--- src/rtl/mcu_cmd_if.sv ---
// mcu_cmd_if: MCU command bus between the P2/ALE master and the command decoder
interface mcu_cmd_if #(
  parameter int ADDR_W     = 4,
  parameter int NUM_LATCH  = 4,
  parameter int NUM_STROBE = 5
);
  logic                  ale;
  logic                  cs;
  logic [ADDR_W-1:0]     p2;
  logic [NUM_LATCH-1:0]  latch_q;
  logic [NUM_STROBE-1:0] strobe_q;
  logic                  cmd_vld;
  logic [ADDR_W-1:0]     cmd_code;
  logic                  cmd_err;
  logic                  strobe_to;
  modport master (output ale, cs, p2, input latch_q, strobe_q, cmd_vld, cmd_code, cmd_err, strobe_to);
  modport slave  (input ale, cs, p2, output latch_q, strobe_q, cmd_vld, cmd_code, cmd_err, strobe_to);
endinterface

--- src/rtl/mcu_cmd_decoder.sv ---
// mcu_cmd_decoder: decodes synchronised P2/ALE commands into sticky latches and timed strobes
module mcu_cmd_decoder #(
  parameter int                   ADDR_W         = 4,
  parameter int                   NUM_LATCH      = 4,
  parameter int                   NUM_STROBE     = 5,
  parameter int                   STROBE_BASE    = 0,
  parameter int                   LATCH_SET_BASE = 5,
  parameter int                   LATCH_CLR_BASE = 9,
  parameter int                   ALL_CLR_CODE   = 15,
  parameter logic [NUM_LATCH-1:0] LATCH_RST_VAL  = 4'b1100,
  parameter int                   STROBE_MAX_CYC = 255,
  parameter int                   SYNC_STAGES    = 2
) (
  input logic      clk,
  input logic      rst_n,
  mcu_cmd_if.slave bus
);
  localparam int TW = $clog2(STROBE_MAX_CYC + 2);
  typedef enum logic {IDLE, ACTIVE} state_t;
  state_t                              state;
  logic [SYNC_STAGES-1:0]              ale_sh, cs_sh;
  logic [SYNC_STAGES-1:0][ADDR_W-1:0]  p2_sh;
  logic                                ale_d, cs_d;
  logic [TW-1:0]                       timer;
  logic                                ale_s, cs_s, ale_rise, cs_rise, acc;
  logic                                is_all, is_clr, is_set, is_stb, hit, stb_go, timeout;
  logic [ADDR_W-1:0]                   p2_s;
  logic [NUM_LATCH-1:0]                set_mask, clr_mask;
  logic [NUM_STROBE-1:0]               stb_mask;
  assign ale_s    = ale_sh[SYNC_STAGES-1];
  assign cs_s     = cs_sh[SYNC_STAGES-1];
  assign p2_s     = p2_sh[SYNC_STAGES-1];
  assign ale_rise = ale_s & ~ale_d;
  assign cs_rise  = cs_s & ~cs_d;
  assign acc      = ale_rise & ~cs_s;
  for (genvar i = 0; i < NUM_LATCH; i++) begin : g_latch
    assign set_mask[i] = p2_s == ADDR_W'(LATCH_SET_BASE + i);
    assign clr_mask[i] = p2_s == ADDR_W'(LATCH_CLR_BASE + i);
  end
  for (genvar j = 0; j < NUM_STROBE; j++) begin : g_stb
    assign stb_mask[j] = p2_s == ADDR_W'(STROBE_BASE + j);
  end
  assign is_all  = p2_s == ADDR_W'(ALL_CLR_CODE);
  assign is_clr  = |clr_mask;
  assign is_set  = |set_mask;
  assign is_stb  = |stb_mask;
  assign hit     = is_all | is_clr | is_set | is_stb;
  assign stb_go  = acc & is_stb & ~is_all & ~is_clr & ~is_set;
  assign timeout = (STROBE_MAX_CYC != 0) && (state == ACTIVE) && (timer == TW'(STROBE_MAX_CYC - 1));
  // cs/ale sync flops reset to their idle levels so release never fakes an edge
  always_ff @(posedge clk or negedge rst_n)
    if (!rst_n) begin
      ale_sh <= '0;
      cs_sh  <= '1;
      p2_sh  <= '0;
      ale_d  <= 1'b0;
      cs_d   <= 1'b1;
    end else begin
      ale_sh <= {ale_sh[SYNC_STAGES-2:0], bus.ale};
      cs_sh  <= {cs_sh[SYNC_STAGES-2:0], bus.cs};
      p2_sh  <= {p2_sh[SYNC_STAGES-2:0], bus.p2};
      ale_d  <= ale_s;
      cs_d   <= cs_s;
    end
  always_ff @(posedge clk or negedge rst_n)
    if (!rst_n) begin
      state         <= IDLE;
      timer         <= '0;
      bus.latch_q   <= LATCH_RST_VAL;
      bus.strobe_q  <= '0;
      bus.cmd_vld   <= 1'b0;
      bus.cmd_code  <= '0;
      bus.cmd_err   <= 1'b0;
      bus.strobe_to <= 1'b0;
    end else begin
      bus.cmd_vld   <= acc;
      bus.cmd_err   <= acc & ~hit;
      bus.strobe_to <= timeout;
      if (acc) bus.cmd_code <= p2_s;
      if (acc & is_all) bus.latch_q <= LATCH_RST_VAL;
      else if (acc & is_clr) bus.latch_q <= bus.latch_q & ~clr_mask;
      else if (acc & is_set) bus.latch_q <= bus.latch_q | set_mask;
      // a strobe accept coinciding with timeout keeps only the new bit
      if (acc & is_all) begin
        bus.strobe_q <= '0;
        state        <= IDLE;
        timer        <= '0;
      end else if (stb_go) begin
        bus.strobe_q <= (timeout ? '0 : bus.strobe_q) | stb_mask;
        state        <= ACTIVE;
        timer        <= '0;
      end else if (state == ACTIVE) begin
        if (cs_rise | timeout) begin
          bus.strobe_q <= '0;
          state        <= IDLE;
          timer        <= '0;
        end else timer <= timer + TW'(1);
      end
    end
endmodule

--- src/flat_wrapper.sv ---
// flat-port wrapper written by rule: the top's interface ports become plain ports
module mcu_cmd_decoder_flat 
#(
  parameter int                   ADDR_W         = 4,
  parameter int                   NUM_LATCH      = 4,
  parameter int                   NUM_STROBE     = 5,
  parameter int                   STROBE_BASE    = 0,
  parameter int                   LATCH_SET_BASE = 5,
  parameter int                   LATCH_CLR_BASE = 9,
  parameter int                   ALL_CLR_CODE   = 15,
  parameter logic [NUM_LATCH-1:0] LATCH_RST_VAL  = 4'b1100,
  parameter int                   STROBE_MAX_CYC = 255,
  parameter int                   SYNC_STAGES    = 2
)
  (clk, rst_n, bus_ale, bus_cs, bus_p2, bus_latch_q, bus_strobe_q, bus_cmd_vld, bus_cmd_code, bus_cmd_err, bus_strobe_to);
  mcu_cmd_if #(.ADDR_W(ADDR_W), .NUM_LATCH(NUM_LATCH), .NUM_STROBE(NUM_STROBE)) bus_i ();
  input logic clk;
  input logic rst_n;
  input wire logic [$bits(bus_i.ale)-1:0] bus_ale;
  input wire logic [$bits(bus_i.cs)-1:0] bus_cs;
  input wire logic [$bits(bus_i.p2)-1:0] bus_p2;
  output wire logic [$bits(bus_i.latch_q)-1:0] bus_latch_q;
  output wire logic [$bits(bus_i.strobe_q)-1:0] bus_strobe_q;
  output wire logic [$bits(bus_i.cmd_vld)-1:0] bus_cmd_vld;
  output wire logic [$bits(bus_i.cmd_code)-1:0] bus_cmd_code;
  output wire logic [$bits(bus_i.cmd_err)-1:0] bus_cmd_err;
  output wire logic [$bits(bus_i.strobe_to)-1:0] bus_strobe_to;
  assign bus_i.ale = bus_ale;
  assign bus_i.cs = bus_cs;
  assign bus_i.p2 = bus_p2;
  assign bus_latch_q = bus_i.latch_q;
  assign bus_strobe_q = bus_i.strobe_q;
  assign bus_cmd_vld = bus_i.cmd_vld;
  assign bus_cmd_code = bus_i.cmd_code;
  assign bus_cmd_err = bus_i.cmd_err;
  assign bus_strobe_to = bus_i.strobe_to;
  mcu_cmd_decoder #(.ADDR_W(ADDR_W), .NUM_LATCH(NUM_LATCH), .NUM_STROBE(NUM_STROBE), .STROBE_BASE(STROBE_BASE), .LATCH_SET_BASE(LATCH_SET_BASE), .LATCH_CLR_BASE(LATCH_CLR_BASE), .ALL_CLR_CODE(ALL_CLR_CODE), .LATCH_RST_VAL(LATCH_RST_VAL), .STROBE_MAX_CYC(STROBE_MAX_CYC), .SYNC_STAGES(SYNC_STAGES)) u_core (.clk(clk), .rst_n(rst_n), .bus(bus_i));
endmodule
--- config.mk ---
export PLATFORM = asap7
export DESIGN_NAME = mcu_cmd_decoder_flat
export DESIGN_NICKNAME = d
export VERILOG_FILES = /design/src/rtl/mcu_cmd_if.sv /design/src/rtl/mcu_cmd_decoder.sv /design/src/flat_wrapper.sv
export SDC_FILE = /design/constraint.sdc
export NUM_CORES = 1
export LEC_CHECK = 0
export BUFFER_PORTS_ARGS = -buffer_cell BUFx2_ASAP7_75t_R
export CAP_MARGIN = 25
export CELL_PAD_IN_SITES_DETAIL_PLACEMENT = 1
export CELL_PAD_IN_SITES_GLOBAL_PLACEMENT = 1
export CORE_UTILIZATION = 51
export CORNER = WC
export DETAILED_ROUTE_END_ITERATION = 12
export GPL_TIMING_DRIVEN = 0
export PLACE_DENSITY_LB_ADDON = 0.1
export SLEW_MARGIN = 20
export SYNTH_ARGS = -nofsm -noshare
export SYNTH_HDL_FRONTEND = slang
export SYNTH_SLANG_ARGS = --single-unit
--- constraint.sdc ---
# times in ps, capacitances in fF
create_clock -name clk -period 610 [get_ports clk]
set_input_delay 122 -clock clk [delete_from_list [all_inputs] [get_ports clk]]
set_output_delay 122 -clock clk [all_outputs]
set_load 2 [all_outputs]
Word level (Yosys, flattened, before mapping) --
Cells that the tools add are included.
Operators by class: equal/unequal tests 14, add/sub/neg operators 1, reductions and logical operators 9, multiply operators 0, shifts and indexed selects 0, div/mod/pow operators 0, $lt $le $gt $ge 0, bitwise gates (word level) 26, mux-type cells 16
Operators by type and width (count):
- $mux W9 | 4
- $mux W5 | 5
- $eq A4 B4 Y1 const B | 6
- $eq A4 B3 Y1 const B | 4
- $mux W4 | 3
- $and A1 B1 Y1 | 11
- $add A9 B1 Y9 const B | 1
- $eq A9 B8 Y1 const B | 1
- $reduce_bool A3 Y1 | 3
- $eq A4 B2 Y1 const B | 2
- $reduce_or A4 Y1 | 2
- $not A1 Y1 | 7
- $or A5 B5 Y5 | 1
- $reduce_or A5 Y1 | 1
- $and A4 B4 Y4 | 1
- $eq A4 B1 Y1 const B | 1
- $logic_not A4 Y1 | 1
- $mux W1 | 4
- $not A4 Y4 | 1
- $or A1 B1 Y1 | 4
- $or A4 B4 Y4 | 1
- $reduce_and A2 Y1 | 1
- $logic_and A1 B1 Y1 | 1
Word-level totals: latch bits 0, bits in read-only memories 0, memories 0, output and inout port bits 16, logic and storage cells 80, bits in registers 40, input port bits 8, bits in writable memories 0

Depth between registers and ports, before layout --
Gate-level depths: netlist (run 1).
depth in word-level cells 9, gate-level depth with buffers 8, depth with buffers taken out 6

Least setup slack after synthesis (run 1) --
No wires, ideal clock.
path kind register to register, start reg u_core.timer[4], end reg u_core.timer[4], data arrival time 425.4 ps, buffers on the path 2, setup time 15.6 ps, data required time 594.4 ps, period minus slack after synthesis 441.0 ps, stages on the path, launching flop included 8, setup slack 169.0 ps, cell sequence DFFASRHQNx1 -> OR4x1 -> OR5x1 -> OAI22x1 -> BUFx6f -> OR3x1 -> BUFx6f -> OAI22x1
Between the ends: word-level cells in the longest chain between the ends 7, elaborated cells between the ends (all ways) 8, those cells by class 1 x add/sub; 1 x eq/ne; 4 x mux; 1 x bitwise; 1 x reduce/logical
RTL lines:
- start, declared | RTL line mcu_cmd_decoder.sv:24 | logic [TW-1:0] timer;
- start signal, assigned | RTL line mcu_cmd_decoder.sv:97 | end else timer <= timer + TW'(1);
- parallel branches: the longest is 3 deep, another holds $add A9 B1 Y9
- $mux W9 (*) | RTL line mcu_cmd_decoder.sv:93 | if (cs_rise | timeout) begin
- $mux W9 (*) | RTL line mcu_cmd_decoder.sv:92 | end else if (state == ACTIVE) begin
- $mux W9 (*) | RTL line mcu_cmd_decoder.sv:88 | end else if (stb_go) begin
- $mux W9 (*) | RTL line mcu_cmd_decoder.sv:84 | if (acc & is_all) begin
Every way passes the cells marked *. The select of a mux whose other input is x is not followed. A chain may end at the register's enable or synchronous reset.

Worst setup path in the final report (run 1) --
start reg u_core.timer[4], end reg u_core.timer[1]
Between the ends: word-level cells in the longest chain between the ends 7
RTL lines:
- $eq A9 B8 Y1 | RTL line mcu_cmd_decoder.sv:49 | assign timeout = (STROBE_MAX_CYC != 0) && (state == ACTIVE) && (timer == TW'(STROBE_MAX_CYC - 1));
- $logic_and A1 B1 Y1 | RTL line mcu_cmd_decoder.sv:49
- $or A1 B1 Y1 | RTL line mcu_cmd_decoder.sv:93
- $mux W9 | RTL line mcu_cmd_decoder.sv:93
- $mux W9 | RTL line mcu_cmd_decoder.sv:92
- $mux W9 | RTL line mcu_cmd_decoder.sv:88
- $mux W9 | RTL line mcu_cmd_decoder.sv:84
No other way between the ends. The select of a mux whose other input is x is not followed.

==> results of run 1 <==
power by group:
group          internal [W]  switching [W]  total (W)  leakage (nW)
Clock             0.0000133      0.0000188  0.0000321          9.90
Sequential        0.0000548     0.00000547  0.0000604          93.9
Combinational     0.0000150      0.0000199  0.0000351           209
Total             0.0000831      0.0000441   0.000128           313
layout by cell type, fill, tap and decap left out:
cell and count:
OR3x1 11, AOI21x1 5, OA31x2 6, BUFx6f 4, TIEHIx1 40, AND5x1 2, NAND2x2 1, BUFx4f 1
AO21x1 3, AO32x1 2, INVx2 1, OR4x1 10, BUFx8 1, OAI22x1 10, NOR2x1 5, OR2x2 2
OA21x2 6, NAND2x1 11, AND4x1 1, DFFASRHQNx1 40, XNOR2x2 1, OR2x4 1, BUFx2 34, BUFx3 3
NAND3x2 1, OAI21x1 9, OR5x1 2, OR4x2 1, INVx1 40, AND2x2 2, OA211x2 1
registers in the layout, summed over array words and instances, names as in the netlist, 2 cells and up:
signal and count:
u_core.cs_sh 2, u_core.p2_sh 4, u_core.bus.latch_q 4, u_core.p2_s 4
u_core.bus.cmd_code 4, u_core.bus.strobe_q 5, u_core.ale_sh 2, u_core.timer 9
metal layers:
metal / share of wire / track usage / up-vias
M1: - / - / 714
M2: 0.37 / 0.165 / 1049
M3: 0.51 / 0.149 / 85
M4: 0.10 / 0.0326 / 17
M5: 0.016 / 0.0182 / 0
M6: 0 / 0 / 0
M7: 0 / 0 / -
how the worst max path moves through the flow:
| stage | startpoint | to | slack, ps |
|---|---|---|---|
| after CTS | u_core.timer[4] | u_core.timer[1] | 133 |
| after global placement | u_core.timer[4] | u_core.timer[4] | 145 |
| after detailed placement | u_core.timer[4] | u_core.timer[5] | 142 |
| final | u_core.timer[4] | u_core.timer[1] | 128 |
| after global routing | u_core.timer[4] | u_core.timer[1] | 119 |
| after floorplan | u_core.timer[4] | u_core.timer[4] | 169 |
critical path, delay by kind of cell (launching register included):
kind,cells,cell delay (ps)
buffers and inverters,2,75
flip-flops,1,134
AND/OR/NAND/NOR,3,207
AO/OA/AOI/OAI,2,53
Yosys cell counts:
library cell / n / area [um2]
OR3x1: 11 / 0.962
OA21x2: 6 / 0.612
OR5x1: 2 / 0.233
AND2x2: 2 / 0.175
AND5x1: 2 / 0.233
AO32x1: 2 / 0.233
NAND2x1: 11 / 0.962
OA211x2: 1 / 0.117
OA31x2: 6 / 1.31
DFFASRHQNx1: 40 / 15.2
INVx1: 40 / 1.75
INVx2: 1 / 0.0583
BUFx2: 5 / 0.365
OR4x2: 1 / 0.117
AOI21x1: 5 / 0.583
BUFx4f: 1 / 0.117
NAND3x2: 1 / 0.292
OAI21x1: 9 / 1.05
OAI22x1: 10 / 1.46
XNOR2x2: 1 / 0.160
TIEHIx1: 1 / 0.0437
OR2x4: 1 / 0.117
BUFx3: 2 / 0.175
NAND2x2: 1 / 0.146
AND4x1: 1 / 0.102
OR2x2: 2 / 0.175
BUFx6f: 4 / 0.583
AO21x1: 3 / 0.262
OR4x1: 10 / 1.02
NOR2x1: 5 / 0.437
kinds of logic after synthesis:
family / count (synthesis)
buffers and inverters: 53
and+or+nand+nor: 50
DFF: 40
xor gates and xnor gates: 1
AOI/OAI and AO/OA: 42
other: 1
per-stage QoR:
stage          std cells  total power (W)  hold slack, ps  setup WS (ps)
6_report             311         0.000128            33.6            128
5_1_grt              311         0.000133            24.7            119
4_1_cts              311         0.000128            32.6            133
3_5_place_dp         303        0.0000969            68.7            142
3_3_place_gp         303        0.0000961            67.6            145
2_1_floorplan        226        0.0000885            67.2            169
area by class of cell:
type / instances / area share
inverters: 41 / 0.0521
multi-input cells: 93 / 0.310
plain buffers: 12 / 0.0357
repair buffers: 23 / 0.0488
well taps: 54 / 0.0454
clock buffers: 8 / 0.0198
tie cells: 40 / 0.0505
flip-flops and latches: 40 / 0.437
==> flow_summary_export.csv, run 1 <==
group,metric,value,unit
status,outcome,"completed",
synthesis,synth_fa_ha_area_frac,0,
cells_and_area,final-seq-area,15.2,um2
setup_path,critical-path-max-stage-delay,134,ps
hold_path,min_path_type,"primary input to register",
cells_and_area,syn_to_final_growth,19.5,%
synthesis,yosys_warnings,1,
floorplanning,row_count,27,
clock_network,hold_buffers,0,
setup_path,timing.rr.start,"u_core.timer[4]",
setup_path,reg2regPathDepth,7,
setup_path,r2r_setup_slack,128,ps
sta,relSlewSlack,0.413,
grt,gr-total-overflow,0,
clock_network,htree_levels,2,
synthesis,ys_types,30,
floorplanning,io_pins,24,
route,dr.pass1.iters,3,
cells_and_area,multi_input_area,10.8,um2
place,dp_hpwl,375,um
route,wirelength,509,um
synthesis,ys_ff_latch,40,
hold_path,holdPathEnd,"u_core.p2_sh[3]",
route,route.m4.wl,52,um
floorplanning,die_y,9.54,um
sta,fmax,2080,MHz
synthesis,synth_xor_area_frac,0.00553,
grt,grt_usage,0.0745,
route,drtIter0Drc,33,
floorplanning,die_width,9.54,um
setup_path,cp.arrival,556,ps
setup_path,crit_path_end_kind,"register",
clock_network,post_cts_resized,0,
clock_network,cts_setup_buffers,0,
place,gp_congestion,0.529,
synthesis,syn_avg_cell_area,0.155,um2
route,vias,1865,
route,via_per_inst,6.00,
place,port-buffer-count,23,
route,wl_m2,187,um
synthesis,synth_compound_area_frac,0.194,
clock_network,cts_buffers,5,
grt,grt_pass1_vias,1797,
route,dr_wl_m3,260,um
synthesis,netlist_area,29.0,um2
floorplanning,core_area,54.7,um2
sta,setup_viol,0,
sta,rsz0062_at_grt,"no",
setup_path,critPathMaxFanout,10,
cells_and_area,drive_above_1_share,0.257,
clock_network,cts_buffer_depth,2,
sta,tightest_slew,188,ps
cells_and_area,fin_area,34.7,um2
synthesis,synth-simple-area-share,0.171,
power,power_density,3680,nW/um2
floorplanning,start_util,0.530,
route,drc,0,
setup_path,crit_chain,"OR4x1, OR5x1, OAI22x1, BUFx6f, OR3x1, BUFx6f, OAI22x1",
hold_path,holdPathStages,1,
grt,grt_pass1_wl,849,um
synthesis,ys_seq_area_frac,0.523,
run,maxCapViolations,0,
sta,finClkSkew,9.75,ps
setup_path,worstSetupPathType,"register to register",
route,antenna_left,0,
clock_network,cts_tree,"built",
grt,grt_start_max_net_pins,41,
place,placed_cell_area,34.0,um2
hold_path,hp-start,"bus_p2[3]",
cells_and_area,finish.utilization,0.634,
sta,setup_tns,0,ps
sta,slew_violations,0,
sta,finalHoldViolations,0,
power,power_leakage,313,nW
clock_network,cts-root-buf,"BUFx2",
route,wl_per_cell,1.64,um
power,vdd_drop_max,0.000809,V
cells_and_area,n_fill_cell,412,
setup_path,required,684,ps
clock_network,cts_sinks,40,
floorplanning,die_area,91.0,um2
clock_network,path_clk_slew,58,ps
cells_and_area,n_antenna_cell,0,
setup_path,worstReg2RegEnd,"u_core.timer[1]",
cells_and_area,fin_nets,264,
sta,finalCriticalPeriod,482,ps
synthesis,postSynthCellCount,187,
synthesis,synth_comb_area_leader,"compound AO/OA/AOI/OAI gates",
sta,fin_crit_sh,0.790,
setup_path,start_kind,"register",
clock_network,insertion_delay,82,ps
setup_path,crit_path_top_delay_cell,"DFFASRHQNx1",
No activity file was read; power rests on OpenSTA's default activity.
==> inputs of run 2 (changes only) <==
Settings changed: CORE_UTILIZATION 51 to 43.
Clock period 610 ps to 405 ps, I/O delays scaled along.
==> flow_summary_export.csv, run 2 (same netlist as run 1, synthesis figures left out) <==
group,metric,value,unit
power,power_leakage,365,nW
grt,grt_start_max_net_pins,41,
route,route.m4.wl,35,um
clock_network,cts-root-buf,"BUFx2",
setup_path,critical-path-max-stage-delay,101,ps
cells_and_area,largest_reg_flops,9,
cells_and_area,syn_to_final_growth,28.6,%
run,maxCapViolations,0,
route,via_per_inst,5.57,
clock_network,cts_tree,"built",
setup_path,cp_top_family,"simple AND/OR/NAND/NOR gates",
place,port-buffer-count,23,
setup_path,critPathMaxFanout,6,
status,outcome,"complete, but fails checks",
sta,fin_crit_sh,1.01,
route,vias,1909,
status,violations,"negative setup slack",
clock_network,cts_sinks,40,
sta,layout_setup_ws,-3.20,ps
place,placed_cell_area,34.2,um2
power,switchingPower,0.0000656,W
sta,relSlewSlack,0.428,
setup_path,cp.arrival,481,ps
sta,finClkSkew,7.49,ps
clock_network,insertion_delay,77,ps
sta,slew_violations,0,
power,switching_share,0.329,
cells_and_area,drive_above_1_share,0.339,
power,power_density,5340,nW/um2
power,clkPwrFrac,0.249,
clock_network,path_clk_slew,53,ps
sta,rsz0062_at_grt,"yes",
setup_path,crit_path_end_kind,"register",
cells_and_area,n_antenna_cell,0,
route,drc,0,
sta,setup_viol,3,
power,seqPwrFrac,0.445,
hold_path,min_path_type,"primary input to asynchronous set/reset pin",
floorplanning,core_area,66.0,um2
setup_path,worstSetupPathType,"register to register",
clock_network,cts_buffer_depth,2,
setup_path,crit_path_top_delay_cell,"DFFASRHQNx1",
power,intPower,0.000133,W
sta,finalHoldViolations,0,
setup_path,crit_buf_inv,2,
route,dr_wl_m3,242,um
route,wl_per_cell,1.38,um
grt,gr-total-overflow,0,
sta,fmax,2450,MHz
cells_and_area,final_common_cell,"BUFx2",
sta,setup_tns,-3.50,ps
route,dr.pass1.iters,3,
sta,tightest_slew,183,ps
floorplanning,start_util,0.439,
sta,finalCriticalPeriod,408,ps
route,drtIter0Drc,38,
place,gp_congestion,0.506,
route,wl_m2,182,um
cells_and_area,top_regs,"u_core.timer x9, u_core.bus.strobe_q x5",
setup_path,start_kind,"register",
grt,grt_usage,0.0602,
route,antenna_left,0,
floorplanning,die_y,10.2,um
clock_network,cts_buffers,5,
setup_path,crit_chain,"OR4x1, OR5x1, OAI22x1, BUFx6f, OR3x1, BUFx6f, OAI22x1",
power,combPwrFrac,0.307,
grt,grt_pass1_vias,1900,
grt,grt_pass1_wl,796,um
power,vdd_drop_max,0.00135,V
cells_and_area,fin_area,37.3,um2
route,wirelength,473,um
cells_and_area,largest_register,"u_core.timer",
floorplanning,die_area,104,um2
floorplanning,die_width,10.2,um
setup_path,required,478,ps
floorplanning,row_count,30,
sta,holdWs,20.7,ps
floorplanning,io_pins,24,
cells_and_area,fin_nets,291,
clock_network,htree_levels,2,
place,dp_hpwl,323,um
cells_and_area,mostFrequentLayoutCells,"51 x BUFx2, 40 x DFFASRHQNx1, 40 x TIEHIx1",
[run 2: cell types whose count changed in the layout (fill, tap and decap cells not counted), sizes merged]
cell / before / now
BUF: 43 / 69
[run 2: power groups by stage]
stage	Sequential, W	Combinational, W	Clock (W)
after detailed placement	0.0000929	0.0000525	0
after global routing	0.0000895	0.0000646	0.0000533
after global placement	0.0000927	0.0000521	0
final	0.0000887	0.0000612	0.0000496
after CTS	0.0000888	0.0000600	0.0000511
after floorplan	0.0000919	0.0000416	0
[run 2: through the flow]
stage / total power (W) / cells / worst slack (ps) / utilization
2_1_floorplan: 0.000134 / 226 / -24.6 / -
3_3_place_gp: 0.000145 / 309 / -45.6 / 0.518
3_5_place_dp: 0.000145 / 309 / -46.6 / 0.518
4_1_cts: 0.000200 / 341 / -1.63 / 0.562
5_1_grt: 0.000207 / 343 / -16.4 / 0.565
6_report: 0.000199 / 343 / -3.20 / 0.565
[run 2: repair_timing]
item / in CTS / in global routing
hold endpoints to repair: 6 / 0
cloned: 0 / 1
setup buffers: 19 / 2
pin swaps: 4 / 5
endpoints found under the setup margin: 17 / 12
hold buffers: 6 / 0
resized for setup: 6 / 4
[run 2: worst paths after layout]
check                           slack [ps]              from  cells past startpoint                      to
worst max-delay path                    -3   u_core.timer[5]                      7         u_core.timer[1]
worst min-delay path                    21             rst_n                      1  u_core.bus.cmd_code[0]
worst max register to register          -3   u_core.timer[5]                      7         u_core.timer[1]
worst min register to register          62  u_core.ale_sh[0]                      1        u_core.ale_sh[1]
max in group asynchronous              286             rst_n                      1         u_core.cs_sh[0]
min in group clk                        21         bus_p2[3]                      2         u_core.p2_sh[3]
[run 2: worst reg2reg max path: stages, from the launching register on]
cell and delay [ps]:
DFFASRHQNx1 101, OR4x1 68, OR5x1 78, OAI22x1 38
BUFx6f 39, OR3x1 29, BUFx6f 33, OAI22x1 19
[run 2: routing by layer]
| layer | share of wire | vias to the layer above | global-route usage |
|---|---|---|---|
| M1 | - | 767 | - |
| M3 | 0.51 | 69 | 0.126 |
| M6 | 0 | 0 | 0 |
| M4 | 0.074 | 13 | 0.0244 |
| M2 | 0.38 | 1060 | 0.127 |
| M7 | 0 | - | 0 |
| M5 | 0.025 | 0 | 0.0154 |
[run 2: layout make-up]
cell class | instances | area [um2]
Buffer | 11 | 1.24
Clock buffer | 7 | 0.714
Fill cell | 493 | 28.7
Inverter | 41 | 1.84
Multi-Input combinational cell | 93 | 10.8
Sequential cell | 40 | 15.2
Tap cell | 60 | 1.75
Tie cell | 40 | 1.75
Timing Repair Buffer | 51 | 4.04
==> inputs of run 3 (changes only) <==
Settings changed: CORE_UTILIZATION 43 to 48.
Clock period 405 ps to 420 ps, I/O delays scaled along.
==> flow_summary_export.csv, run 3 (same netlist as run 1, synthesis figures left out) <==
group,metric,value,unit
cells_and_area,fin_nets,296,
grt,gr-total-overflow,0,
cells_and_area,syn_to_final_growth,30.2,%
clock_network,cts_sinks,40,
floorplanning,core_area,58.4,um2
cells_and_area,drive_above_1_share,0.349,
cells_and_area,instances_no_fill,345,
sta,finalCriticalPeriod,413,ps
hold_path,min_path_type,"primary input to asynchronous set/reset pin",
clock_network,path_clk_slew,56,ps
clock_network,cts_buffers,5,
cells_and_area,multi_input_area,10.8,um2
cells_and_area,mostFrequentLayoutCells,"58 x BUFx2, 40 x DFFASRHQNx1, 40 x TIEHIx1",
floorplanning,die_area,95.5,um2
setup_path,start_kind,"register",
place,dp_hpwl,348,um
clock_network,cts-root-buf,"BUFx2",
cells_and_area,final-seq-area,15.2,um2
floorplanning,die_y,9.77,um
route,wirelength,540,um
place,placedCellCount,305,
setup_path,critPathMaxFanout,4,
sta,finClkSkew,8.59,ps
grt,grt_start_max_net_pins,41,
grt,grt_pass1_vias,1874,
cells_and_area,n_fill_cell,432,
sta,finalHoldViolations,0,
sta,fmax,2420,MHz
route,drtIter0Drc,20,
place,gp_congestion,0.546,
cells_and_area,largest_register,"u_core.timer",
sta,fin_crit_sh,0.983,
floorplanning,row_count,28,
clock_network,insertion_delay,81,ps
floorplanning,io_pins,24,
clock_network,cts_buffer_depth,2,
cells_and_area,top_regs,"u_core.timer x9, u_core.bus.strobe_q x5",
power,power_leakage,376,nW
route,wl_per_cell,1.57,um
route,vias,1993,
sta,tightest_slew,188,ps
status,outcome,"completed",
power,power_density,5470,nW/um2
grt,grt_pass1_wl,858,um
setup_path,required,468,ps
cells_and_area,n_antenna_cell,0,
sta,relSlewSlack,0.412,
clock_network,cts_tree,"built",
sta,slew_violations,0,
cells_and_area,largest_reg_flops,9,
route,via_per_inst,5.78,
route,antenna_left,0,
cells_and_area,final_common_cell,"BUFx2",
sta,setup_viol,0,
floorplanning,die_width,9.77,um
clock_network,htree_levels,2,
floorplanning,start_util,0.497,
grt,grt_usage,0.0693,
sta,rsz0062_at_grt,"yes",
place,port-buffer-count,23,
run,maxCapViolations,0,
route,drc,0,
setup_path,worstSetupPathType,"register to register",
power,vdd_drop_max,0.00184,V
setup_path,crit_path_end_kind,"register",
power,power,0.000207,W
setup_path,cp.arrival,461,ps
route,dr.pass1.iters,3,
run 3: cell types whose count changed in the layout (fill, tap and decap cells not counted):
cell    delta
BUFx10     +2
BUFx2      +7
BUFx3      -2
BUFx8      -1
INVx1      +1
INVx2      -1
run 3: worst paths after layout:
path | start | endpoint | slack, ps | cells after the start
setup / recovery | u_core.p2_s[1] | u_core.timer[3] | 7 | 6
hold / removal | rst_n | u_core.timer[5] | 20 | 1
setup reg to reg | u_core.p2_s[1] | u_core.timer[3] | 7 | 6
hold reg to reg | u_core.ale_sh[0] | u_core.ale_sh[1] | 61 | 1
max in group asynchronous | rst_n | u_core.cs_sh[1] | 298 | 1
min in group clk | bus_p2[1] | u_core.p2_sh[1] | 21 | 2
run 3: where the power goes:
group,internal (W),switching [W]
Clock,0.0000314,0.0000279
Combinational,0.0000283,0.0000326
Sequential,0.0000796,0.00000662
Total,0.000139,0.0000671
run 3: layout make-up:
class / count / share of cell area
sequential: 40 / 0.402
tie: 40 / 0.0463
inverter: 41 / 0.0483
multi-input combinational: 93 / 0.287
timing repair buffer: 56 / 0.116
clock buffer: 8 / 0.0251
buffer: 11 / 0.0328
tap: 56 / 0.0432
run 3: stage by stage:
step / utilization / setup WS (ps) / TNS, ps / area [um2] / hold slack (ps)
after floorplan: - / -9.60 / -54.2 / 30.7 / 41.2
after global placement: 0.583 / -29.0 / -323 / 34.0 / 67.3
after detailed placement: 0.583 / -33.5 / -386 / 34.0 / 69.3
after CTS: 0.628 / 0.105 / 0 / 36.7 / 18.9
after global routing: 0.647 / -3.44 / -7.13 / 37.8 / 11.8
final: 0.647 / 6.96 / 0 / 37.8 / 20.2
run 3: metal layers:
layer | track usage | up-vias | routed length, um
M1 | - | 779 | -
M2 | 0.153 | 1109 | 210
M3 | 0.140 | 93 | 274
M4 | 0.0256 | 12 | 45
M5 | 0.0197 | 0 | 10
M6 | 0 | 0 | 0
M7 | 0 | - | 0
run 3: timing repair:
item	in CTS	in global routing
endpoints found under the setup margin	17	15
hold endpoints to repair	6	0
cloned	0	1
hold buffers	6	0
setup buffers	14	12
gates resized for setup	3	6
pin swaps	4	9
run 3: critical path, stage by stage, from the launching register on:
cell,delay [ps]
DFFASRHQNx1,119
OR4x1,60
OR4x2,89
NAND3x2,41
BUFx6f,35
AOI21x1,14
OAI22x1,21
